--- config.mk ---
export PLATFORM = ihp-sg13g2
export DESIGN_NAME = mem_arbiter
export DESIGN_NICKNAME = d
export VERILOG_FILES = /design/src/rtl/mem_arbiter.sv
export SDC_FILE = /design/constraint.sdc
export NUM_CORES = 1
export LEC_CHECK = 0
export BUFFER_PORTS_ARGS = -buffer_cell sg13g2_buf_1
export CORE_UTILIZATION = 40
export DETAILED_ROUTE_END_ITERATION = 6
export GPL_TIMING_DRIVEN = 0
export PLACE_DENSITY = 0.95
export SLEW_MARGIN = 20
export SYNTH_ARGS = -nofsm -noshare
export SYNTH_HDL_FRONTEND = slang
export SYNTH_SLANG_ARGS = --single-unit
--- constraint.sdc ---
create_clock -name sys_clk -period 2.1 [get_ports sys_clk]
set_input_delay 0.21 -clock sys_clk [delete_from_list [all_inputs] [get_ports sys_clk]]
set_output_delay 0.21 -clock sys_clk [all_outputs]
set_load 0.01 [all_outputs]
--- src/rtl/mem_arbiter.sv ---
// mem_arbiter: shares one single-port synchronous RAM between the CPU core
// (default owner) and a secondary DMA master. The CPU is stalled via cpu_rdy
// only while DMA actually owns the RAM. A run counter forces DMA in after
// MAX_CPU_RUN CPU cycles with DMA pending, and a burst counter caps
// consecutive DMA grants at DMA_MAX_BURST.
//
// Ports:
//   sys_clk, sys_rst_n              clock (rising edge), async active-low reset
//   cpu_addr/cpu_we/cpu_dout        CPU request (AB/WE/DO)
//   cpu_din, cpu_rdy                CPU read data (DI) and RDY (0 = stall)
//   dma_req/dma_addr/dma_we/dma_wdata  DMA request, held until granted
//   dma_gnt                         DMA request issued to RAM this cycle
//   dma_rdata, dma_rvalid           DMA read data and its one-cycle valid
//   mem_addr/mem_we/mem_wdata       RAM request
//   mem_rdata                       RAM read data, one cycle after address
module mem_arbiter #(
    parameter int unsigned ADDR_W        = 16,
    parameter int unsigned DATA_W        = 8,
    parameter int unsigned MAX_CPU_RUN   = 4,
    parameter int unsigned DMA_MAX_BURST = 2
) (
    input  logic              sys_clk,
    input  logic              sys_rst_n,
    input  logic [ADDR_W-1:0] cpu_addr,
    input  logic              cpu_we,
    input  logic [DATA_W-1:0] cpu_dout,
    output logic [DATA_W-1:0] cpu_din,
    output logic              cpu_rdy,
    input  logic              dma_req,
    input  logic [ADDR_W-1:0] dma_addr,
    input  logic              dma_we,
    input  logic [DATA_W-1:0] dma_wdata,
    output logic              dma_gnt,
    output logic [DATA_W-1:0] dma_rdata,
    output logic              dma_rvalid,
    output logic [ADDR_W-1:0] mem_addr,
    output logic              mem_we,
    output logic [DATA_W-1:0] mem_wdata,
    input  logic [DATA_W-1:0] mem_rdata
);

    localparam int unsigned RUN_W   = (MAX_CPU_RUN > 1)   ? $clog2(MAX_CPU_RUN)   : 1;
    localparam int unsigned BURST_W = (DMA_MAX_BURST > 1) ? $clog2(DMA_MAX_BURST) : 1;
    localparam logic [RUN_W-1:0]   RUN_LAST   = RUN_W'(MAX_CPU_RUN - 1);
    localparam logic [BURST_W-1:0] BURST_LAST = BURST_W'(DMA_MAX_BURST - 1);

    typedef enum logic {
        ST_CPU = 1'b0,
        ST_DMA = 1'b1
    } state_t;

    state_t              state;
    logic [RUN_W-1:0]    run_cnt;
    logic [BURST_W-1:0]  burst_cnt;
    logic                rd_dma_q;
    logic [DATA_W-1:0]   cpu_hold;
    logic                dma_own;

    // DMA owns the RAM only while in DMA state and still requesting, so a
    // dropped request hands the current cycle straight back to the CPU.
    assign dma_own = (state == ST_DMA) && dma_req;

    // RAM request mux
    assign mem_addr  = dma_own ? dma_addr  : cpu_addr;
    assign mem_we    = dma_own ? dma_we    : cpu_we;
    assign mem_wdata = dma_own ? dma_wdata : cpu_dout;

    assign dma_gnt    = dma_own;
    assign cpu_rdy    = ~dma_own;
    assign dma_rdata  = mem_rdata;
    assign dma_rvalid = rd_dma_q;

    // In the DMA return cycle mem_rdata belongs to DMA; show the CPU its
    // last own read value instead so DI stays stable across the stall.
    assign cpu_din = rd_dma_q ? cpu_hold : mem_rdata;

    // Ownership FSM with fairness and burst counters
    always_ff @(posedge sys_clk or negedge sys_rst_n) begin
        if (!sys_rst_n) begin
            state     <= ST_CPU;
            run_cnt   <= '0;
            burst_cnt <= '0;
        end else begin
            case (state)
                ST_CPU: begin
                    if (!dma_req) begin
                        run_cnt <= '0;
                    end else if (run_cnt == RUN_LAST) begin
                        state     <= ST_DMA;
                        burst_cnt <= '0;
                        run_cnt   <= '0;
                    end else begin
                        run_cnt <= run_cnt + RUN_W'(1);
                    end
                end
                ST_DMA: begin
                    if (!dma_req || (burst_cnt == BURST_LAST)) begin
                        state <= ST_CPU;
                    end else begin
                        burst_cnt <= burst_cnt + BURST_W'(1);
                    end
                end
                default: state <= ST_CPU;
            endcase
        end
    end

    // Read-return tracking and CPU read-data hold
    always_ff @(posedge sys_clk or negedge sys_rst_n) begin
        if (!sys_rst_n) begin
            rd_dma_q <= 1'b0;
            cpu_hold <= '0;
        end else begin
            rd_dma_q <= dma_own & ~dma_we;
            if (!rd_dma_q) begin
                cpu_hold <= mem_rdata;
            end
        end
    end

endmodule

### Word level (Yosys, flattened, before mapping)

Index checks and enable logic that the tools add are counted.

| word-level totals | value |
|---|---|
| logic and storage cells | 33 |
| memories | 0 |
| memory bits (read-only) | 0 |
| flip-flop bits (word level) | 13 |
| latch bits | 0 |
| RAM bits | 0 |
| input bits | 61 |

| operators by class | value |
|---|---|
| $mul | 0 |
| add/subtract/negate cells | 2 |
| mux-type cells | 14 |
| div/mod/pow operators | 0 |
| bitwise operators | 4 |
| shift-type cells | 0 |
| reductions and logical operators | 4 |
| magnitude comparators | 0 |
| equal/unequal tests | 4 |

Operators by type and width:

| operator | number |
|---|---|
| 16-bit two-way mux | 1 |
| 8-bit two-way mux | 2 |
| 1-bit two-way mux | 7 |
| 2-bit inequality test, second input constant | 3 |
| 2-bit two-way mux | 2 |
| 1-bit case mux with 2 select lines | 2 |
| 1-bit inverter | 3 |
| 3-bit AND reduction | 1 |
| 2-bit by 1-bit adder with 2-bit output, second input constant | 1 |
| 2-bit equality test, second input constant | 1 |
| 1-bit adder, second input constant | 1 |
| 1-bit AND | 1 |
| 1-bit logical AND | 1 |
| 1-bit logical NOT | 1 |
| 1-bit logical OR | 1 |

### Longest topological paths before layout

Gate-level depths: netlist of run 1.

| depth | value |
|---|---|
| depth after elaboration | 4 |
| depth in mapped cells | 4 |
| gate-level depth less buffers | 3 |

### Worst setup path after synthesis of run 1

No wires, ideal clock.

| timing path | value |
|---|---|
| path kind | register to output |
| start point | register state |
| end point | output mem_addr[13] |
| cell stages (with the launch flop) | 5 |
| path slack | 1.189 ns |
| data arrival time | 0.701 ns |
| required time | 1.890 ns |
| buffers on the path | 1 |
| path through | dfrbpq_1 nand2_2 inv_8 buf_16 mux2_1 |

| on the way | value |
|---|---|
| cells in the longest elaborated chain, start to end | 2 |

Ends and longest elaborated chain:

| element | RTL line | text |
|---|---|---|
| start: declaration | 52 | `state_t state;` |
| start signal: assignment | 80 | `state <= ST_CPU;` |
| start signal: assignment | 89 | `state <= ST_DMA;` |
| start signal: assignment | 98 | `state <= ST_CPU;` |
| 1-bit logical AND | 61 | `assign dma_own = (state == ST_DMA) && dma_req;` |
| net dma_gnt | 33 | `output logic dma_gnt,` |
| 16-bit two-way mux | 64 | `assign mem_addr = dma_own ? dma_addr : cpu_addr;` |
| end: declaration | 36 | `output logic [ADDR_W-1:0] mem_addr,` |

The timed path passes the listed nets, and every way through them passes these cells.

### Worst setup path in the final report of run 1

| timing path | value |
|---|---|
| start point | register state |
| end point | output mem_addr[14] |

| on the way | value |
|---|---|
| cells in the longest elaborated chain, start to end | 2 |

Ends and longest elaborated chain:

| element | RTL line |
|---|---|
| 1-bit logical AND | 61 |
| 16-bit two-way mux | 64 |

No other way between the ends.

==> impl_results.md, run 1 <==
* Antenna diode count at 0
* Net Switching at 0.000117 W
* Hold slack at 0.168 ns
* Post-CTS setup buffer count at 0
* Vias in the first global route at 980
* FF-to-FF path depth at 4
* DR WL/cell at 25.0 um
* Num tapcells at 0
* Largest cells by area after synthesis: dfrbpq_1 41%, mux2_1 30%, mux2_2 8.9%
* Slew HR at 0.914
* Crit path cell chain: nand2_2, inv_8, buf_16, buf_1, mux2_1, buf_1
* Maximum VDD drop at 0.00198 V
* Sequential cell fraction of total power at 0.629
* Worst skew pair latency at 0.17 ns
* Synth top area share at 0.406
* Resized cells post-CTS at 0
* Hold WC Path Type: primary input to flip-flop
* Post-synth cell types at 16
* Core area at 0.00374 mm2
* Worst EP arrival at 1.24 ns
* Worst Setup Start Kind: flip-flop
* Post-DP HPWL at 4340 um
* Initial antenna violation count at 0
* Min-Delay Startpoint: dma_we
* Total number of vias at 841
* Initial Util at 0.419
* Post-CTS Hold Buffers at 0
* Worst-path clk slew at 0.07 ns
* Final WS setup at 0.651 ns
* Switching share of total power at 0.198
* DIE HEIGHT at 97.6 um
* DR pass1 iterations at 2
* Synth warn at 1
* Crit Path Max Fanout at 8
* Multi-input logic area at 757 um2
* Crit end category: output pin
* Register area share after synthesis at 0.406
* Syn Nets at 135
* Fin crit share at 0.690
* Slowest CP cell: dfrbpq_1
* Final RePlAce weighted congestion at 0.637
* Critical path class: flip-flop to output pin
* Fin area at 0.00239 mm2
* FF+latch area at 637 um2
* Post-synth top flop: dfrbpq_1
* Num rows at 16
* Hold endpoint: dma_rvalid$_DFF_PN0_
* Synth-to-layout area growth at 52.0%
* Total internal power at 0.000471 W
* # setup viols final at 0
* Synth Instances at 74
* Worst hold stages at 2
* Die W at 97.6 um
* Max H-tree Level at 1
* Data required, critical path at 1.89 ns
* Clk sinks at 13
* GRT overflow at 0
* Tot GR Track Use at 0.0709
* FF-to-FF End: burst_cnt$_DFFE_PN0P_
* Most common cell in the synthesized netlist: mux2_1
* Syn avg cell area at 21.2 um2
* Outcome: complete, no violations
* CTS tree: built
* Max-fanout violation count at 0
* Port-buffer cells at 104
* Initial DRC count at 19
* First-pass GRT wire length at 7110 um
* CTS Buf Count at 3
* Post-synth top area cell: dfrbpq_1
* Worst Tran Pin Value at 0.216 ns
* Commonest cells in the synthesized netlist: 26 x mux2_1, 13 x dfrbpq_1, 8 x buf_1
* FF-to-FF Start: state$_DFF_PN0_
* DIE AREA at 0.00953 mm2
* DRC viols at 0
* Tot Pwr at 0.000588 W
* #FFs+latches synth at 13
* Largest stage delay on the critical path at 0.27 ns
* Mapped Area at 0.00157 mm2
* Root Buffer: buf_2
* Clk buf depth at 2
* Register-to-register setup slack at 1.36 ns
* Filler Cell Count at 192
* Largest net degree at the start of global routing at 9
* Hold Fails Final Rpt at 0
* Skew final at 0.00298 ns
* Post-route minimum period at 1.45 ns
* Setup repair after global routing missed its margin: false
* Clock share of power at 0.134
* Vias/cell at 4.52
* DP Area at 0.00235 mm2
* Setup TNS at 0 ns
* Max-cap violation count at 0
* Maximum clock rate at 690 MHz
* Post-Route WL at 4650 um
* IO Pins at 105
* Comb pwr share at 0.237
* Max Slew Vio Count at 0
* Pre-CTS setup slack at 0.769 ns
* Share of cells above drive strength 1 at 0.0806
* ANT nets after route at 0
* CP most frequent cell: buf_1
* Static leakage at 101 nW
* Pwr/cell area at 246 mW/mm2
* Final-stage net count at 248
## power by group through the flow
| stage | clock network, W | logic [W] | registers [W] |
|---|---|---|---|
| floorplan | 0 | 0.0000789 | 0.000374 |
| finish | 0.0000788 | 0.000139 | 0.000370 |
| detailed placement | 0 | 0.000141 | 0.000377 |
| global placement | 0 | 0.000136 | 0.000376 |
| global route | 0.0000908 | 0.000153 | 0.000372 |
| CTS | 0.0000811 | 0.000141 | 0.000370 |
## per-layer routing
layer | up-vias | wire length [um] | GRT usage
Metal3 | 2 | 2600 | 0.128
Metal5 | - | 0 | 0
Metal2 | 352 | 2050 | 0.159
Metal1 | 487 | - | -
Metal4 | 0 | 5 | 0
## cells in the final DEF, fill, tap and decap left out
cell        n
a21o_1      1
nand2_1     3
mux2_1     26
nand2b_1    2
buf_2       4
nand3b_1    1
nand2_2     1
and2_1      1
buf_1     116
o21ai_1     2
mux2_2      7
inv_8       1
dfrbpq_1   13
nand3_1     3
nor2_1      2
inv_1       1
buf_16      2
## worst max-delay path, delay by kind of cell (launching register included)
family | cells | cell delay [ns]
mux | 1 | 0.21
simple gates | 1 | 0.15
flops | 1 | 0.27
buf+inv | 4 | 0.43
## cells by family after synthesis
logic type,synth area share
simple gates,0.0728
mux,0.390
flops,0.406
compound gates,0.0197
buf+inv,0.112
## per-stage QoR
step                      std cells  utilization
after detailed placement        182        0.628
after CTS                       186        0.637
after global routing            186        0.637
after global placement          178        0.621
final                           186        0.637
after floorplan                  74            -
## how the worst max path moves through the flow
stage,endpoint,slack [ns],cells after the start,from
3_3_place_gp,mem_addr[5],1.0,6,dma_req
6_report,mem_addr[14],0.65,6,state$_DFF_PN0_
3_5_place_dp,mem_addr[6],0.77,7,dma_req
5_1_grt,mem_addr[7],0.52,6,state$_DFF_PN0_
2_1_floorplan,mem_addr[13],1.19,4,state$_DFF_PN0_
4_1_cts,mem_addr[14],0.63,6,state$_DFF_PN0_
## sequential cells by signal (all words and copies together), names as in the netlist
| signal | count |
|---|---|
| dma_rvalid | 1 |
| state | 1 |
| cpu_hold | 8 |
| run_cnt | 2 |
| burst_cnt | 1 |
## cell type report
class / instances / share of cell area
buffer: 11 / 0.0662
multi-input combinational: 49 / 0.317
inverter: 1 / 0.00760
clock inverter: 1 / 0.00228
timing repair buffer: 108 / 0.329
clock buffer: 3 / 0.0114
sequential: 13 / 0.267
Power figures use the tool's default switching activity.
==> run 2, diff against run 1 <==
CORE_UTILIZATION = 33   (was 40)
PLACE_DENSITY = 0.86   (was 0.95)
clock period = 1.2 ns   (was 2.1 ns; I/O delays follow)
==> impl_results.md, run 2 (synthesis results as in run 1) <==
* Core area at 0.00441 mm2
* Fin area at 0.00246 mm2
* Setup repair after global routing missed its margin: false
* IO Pins at 105
* Skew final at 0.00208 ns
* Vias in the first global route at 957
* Clk sinks at 13
* Tot Pwr at 0.00104 W
* GRT overflow at 0
* ANT nets after route at 0
* Num rows at 17
* Largest register FFs at 8
* Regs by FF count: cpu_hold x8, run_cnt x2
* Filler Cell Count at 251
* Pwr/cell area at 423 mW/mm2
* Max H-tree Level at 1
* Total number of vias at 854
* Critical path class: flip-flop to output pin
* Post-CTS Hold Buffers at 0
* Pre-CTS setup slack at 0.00578 ns
* Clk buf depth at 2
* CTS tree: built
* Initial DRC count at 37
* Hold slack at 0.0679 ns
* # setup viols final at 0
* Crit Path Max Fanout at 8
* Synth-to-layout area growth at 56.9%
* DRC viols at 0
* Slew HR at 0.917
* Hold WC Path Type: primary input to flip-flop
* Worst EP arrival at 1.00 ns
* DR WL/cell at 24.6 um
* DR pass1 iterations at 4
* Vias/cell at 4.40
* Max Slew Vio Count at 0
* DIE HEIGHT at 104 um
* Port-buffer cells at 104
* Initial antenna violation count at 0
* Max-cap violation count at 0
* Worst Tran Pin Value at 0.208 ns
* Setup TNS at 0 ns
* Final WS setup at 0.0774 ns
* Outcome: complete, no violations
* Maximum VDD drop at 0.00138 V
* DP Area at 0.00235 mm2
* Root Buffer: buf_2
* Commonest non-fill, non-tap cell in the layout: buf_1
* First-pass GRT wire length at 7070 um
* Tot GR Track Use at 0.0607
* Die W at 104 um
* Max-fanout violation count at 0
* Largest Register: cpu_hold
* Final RePlAce weighted congestion at 0.647
* Initial Util at 0.356
* Data required, critical path at 1.08 ns
* Worst-path clk slew at 0.07 ns
* Largest net degree at the start of global routing at 9
* Hold Fails Final Rpt at 0
* Final-stage net count at 256
* CTS Buf Count at 3
* DIE AREA at 0.0108 mm2
* Antenna diode count at 0
* Worst skew pair latency at 0.17 ns
* Post-route minimum period at 1.12 ns
* Post-Route WL at 4780 um
* Post-DP HPWL at 4340 um
* Static leakage at 138 nW
* Fin crit share at 0.935
* Share of cells above drive strength 1 at 0.0979
* Maximum clock rate at 891 MHz
* Num tapcells at 0
* Worst Setup Start Kind: flip-flop
* Crit end category: output pin
* Most frequent cells in the layout: 121 x buf_1, 26 x mux2_1, 12 x dfrbpq_1
run 2: cell types whose count changed in the layout (fill, tap and decap cells not counted), sizes merged:
| cell | before | now |
|---|---|---|
| buf | 122 | 130 |
run 2: area by class of cell:
type	instances	area [um2]	area share
timing repair buffer	116	858	0.349
clock buffer	3	27.2	0.0111
sequential	13	639	0.259
clock inverter	1	5.44	0.00221
multi-input combinational	49	757	0.307
inverter	1	18.1	0.00737
buffer	11	158	0.0641
run 2: metrics by stage:
stage,util,instances
final,0.558,194
after global routing,0.558,194
after CTS,0.545,187
after detailed placement,0.534,182
after global placement,0.527,178
after floorplan,-,74
run 2: power by group:
group	internal, W	switching, W
Combinational	0.000151	0.000107
Clock	0.0000527	0.0000822
Sequential	0.000630	0.0000186
run 2: final timing paths:
kind                                        from  slack (ns)  cells after the start                     end
setup / recovery                 state$_DFF_PN0_        0.08                      6            mem_addr[12]
hold / removal                            dma_we        0.07                      2    dma_rvalid$_DFF_PN0_
setup reg to reg                 state$_DFF_PN0_        0.44                      6  run_cnt[1]$_DFFE_PN0N_
hold reg to reg            burst_cnt$_DFFE_PN0P_        0.33                      1   burst_cnt$_DFFE_PN0P_
max in group asynchronous              sys_rst_n        0.82                      2   cpu_hold[0]$_DFF_PN0_
min in group asynchronous              sys_rst_n        0.30                      2   cpu_hold[4]$_DFF_PN0_
run 2: metal layers:
layer | GRT usage | vias to the layer above | wire [um]
Metal1 | - | 504 | -
Metal5 | 0 | - | 0
Metal2 | 0.137 | 346 | 2200
Metal4 | 0 | 0 | 12
Metal3 | 0.109 | 4 | 2560
run 2: timing repair:
action / CTS / global route
setup buffers: 1 / 7
resized for setup: 4 / 2
pin swaps: 1 / 0
setup endpoints to repair: 16 / 15
run 2: worst max-delay path, stage by stage (launching register included):
cell and delay (ns):
dfrbpq_2 0.23, nand2_2 0.10, inv_8 0.05, buf_16 0.07, buf_4 0.11, mux2_1 0.17
buf_1 0.10
==> run 3, diff against run 2 <==
CORE_UTILIZATION = 34   (was 33)
CTS_BUF_LIST = sg13g2_buf_2   (was not set)
PLACE_DENSITY = 0.88   (was 0.86)
==> impl_results.md, run 3 (synthesis results as in run 1) <==
* Crit Path Max Fanout at 8
* DR pass1 iterations at 4
* Worst skew pair latency at 0.17 ns
* Vias/cell at 4.68
* DIE AREA at 0.0106 mm2
* Setup repair after global routing missed its margin: false
* Port-buffer cells at 104
* Dpl cells at 182
* Tot GR Track Use at 0.0652
* Largest register FFs at 8
* Max-cap violation count at 0
* First-pass GRT wire length at 7440 um
* DIE HEIGHT at 103 um
* Metal3 routed WL at 2570 um
* Crit path cell chain: nand2_2, inv_8, buf_16, buf_4, mux2_1, buf_1
* Max Slew Vio Count at 0
* Crit end category: output pin
* Initial Util at 0.361
* WP buf/inv at 4
* Post-DP HPWL at 4410 um
* Hold WC Path Type: primary input to flip-flop
* Largest Register: cpu_hold
* Skew final at 0.00405 ns
* Regs by FF count: cpu_hold x8, run_cnt x2
* Slowest CP cell: dfrbpq_2
* Max-fanout violation count at 0
* Most frequent cells in the layout: 116 x buf_1, 26 x mux2_1, 12 x dfrbpq_1
* Antenna diode count at 0
* Worst Setup Start Kind: flip-flop
* Pwr/cell area at 428 mW/mm2
* Vias in the first global route at 1025
* Filler Cell Count at 246
* CTS Buf Count at 3
* Num rows at 17
* ANT nets after route at 0
* Largest net degree at the start of global routing at 9
* Cell Count, Final, Fillers Out at 188
* Initial antenna violation count at 0
* Commonest non-fill, non-tap cell in the layout: buf_1
* Data required, critical path at 1.08 ns
* # setup viols final at 0
* Post-CTS Hold Buffers at 0
* Largest stage delay on the critical path at 0.21 ns
* Fin crit share at 0.946
* Critical path class: flip-flop to output pin
* Max H-tree Level at 1
* Maximum VDD drop at 0.00334 V
* Static leakage at 136 nW
* Worst-path clk slew at 0.07 ns
* Initial DRC count at 30
* DRC viols at 0
* Die W at 103 um
* Clk sinks at 13
* Synth-to-layout area growth at 54.0%
* Final-stage net count at 250
* Metal2 WL at 2230 um
* Post-route minimum period at 1.14 ns
* Final RePlAce weighted congestion at 0.634
* DR WL/cell at 25.7 um
* GRT overflow at 0
* Post-Route WL at 4830 um
* Worst EP arrival at 1.02 ns
* Worst Tran Pin Value at 0.208 ns
* Cell family with most CP delay: buffers and inverters
* Clk buf depth at 2
* Hold Fails Final Rpt at 0
* Total number of vias at 880
* Maximum clock rate at 881 MHz
* Hold slack at 0.0646 ns
* Root Buffer: buf_2
* Core area at 0.00435 mm2
* Outcome: complete, no violations
* Slew HR at 0.917
* Setup TNS at 0 ns
* Metal4 WL post-DR at 22 um
* IO Pins at 105
* Num tapcells at 0
* CTS tree: built
* Share of cells above drive strength 1 at 0.0957
[run 3: path summary, 6_finish.rpt]
path / from / end / slack, ns / depth (start not counted)
setup / recovery: state$_DFF_PN0_ / mem_addr[12] / 0.06 / 6
hold / removal: dma_we / dma_rvalid$_DFF_PN0_ / 0.06 / 2
setup reg to reg: state$_DFF_PN0_ / state$_DFF_PN0_ / 0.52 / 4
hold reg to reg: burst_cnt$_DFFE_PN0P_ / burst_cnt$_DFFE_PN0P_ / 0.32 / 1
max in group asynchronous: sys_rst_n / cpu_hold[1]$_DFF_PN0_ / 0.82 / 2
min in group asynchronous: sys_rst_n / state$_DFF_PN0_ / 0.29 / 2
[run 3: area by class of cell]
type                       count  area (um2)  share of cell area
timing repair buffer         110         813               0.336
multi-input combinational     49         757               0.313
sequential                    13         639               0.264
buffer                        11         158              0.0653
clock buffer                   3        27.2              0.0113
inverter                       1        18.1             0.00751
clock inverter                 1        5.44             0.00225
[run 3: routing by layer]
layer	GRT usage	vias up	part of all wire
Metal5	0	-	0
Metal3	0.115	13	0.53
Metal1	-	492	-
Metal4	0	0	0.0046
Metal2	0.150	375	0.46
[run 3: per-stage QoR]
step	setup WS [ns]	cell area [um2]	utilization	total power, W
2_1_floorplan	0.379	1570	-	0.000792
3_3_place_gp	0.259	2320	0.534	0.000897
3_5_place_dp	0.0125	2350	0.541	0.000907
4_1_cts	0.0291	2410	0.553	0.00104
5_1_grt	0.0102	2420	0.556	0.00108
6_report	0.0649	2420	0.556	0.00103
[run 3: timing repair]
| item | CTS | global route |
|---|---|---|
| endpoints found under the setup margin | 16 | 12 |
| setup buffers | 2 | 0 |
| gates resized for setup | 3 | 2 |
| pin swaps | 1 | 0 |
[run 3: where the power goes]
group	internal [W]	switching, W
Clock	0.0000526	0.0000815
Combinational	0.000146	0.000107
Sequential	0.000630	0.0000171
Total	0.000829	0.000205
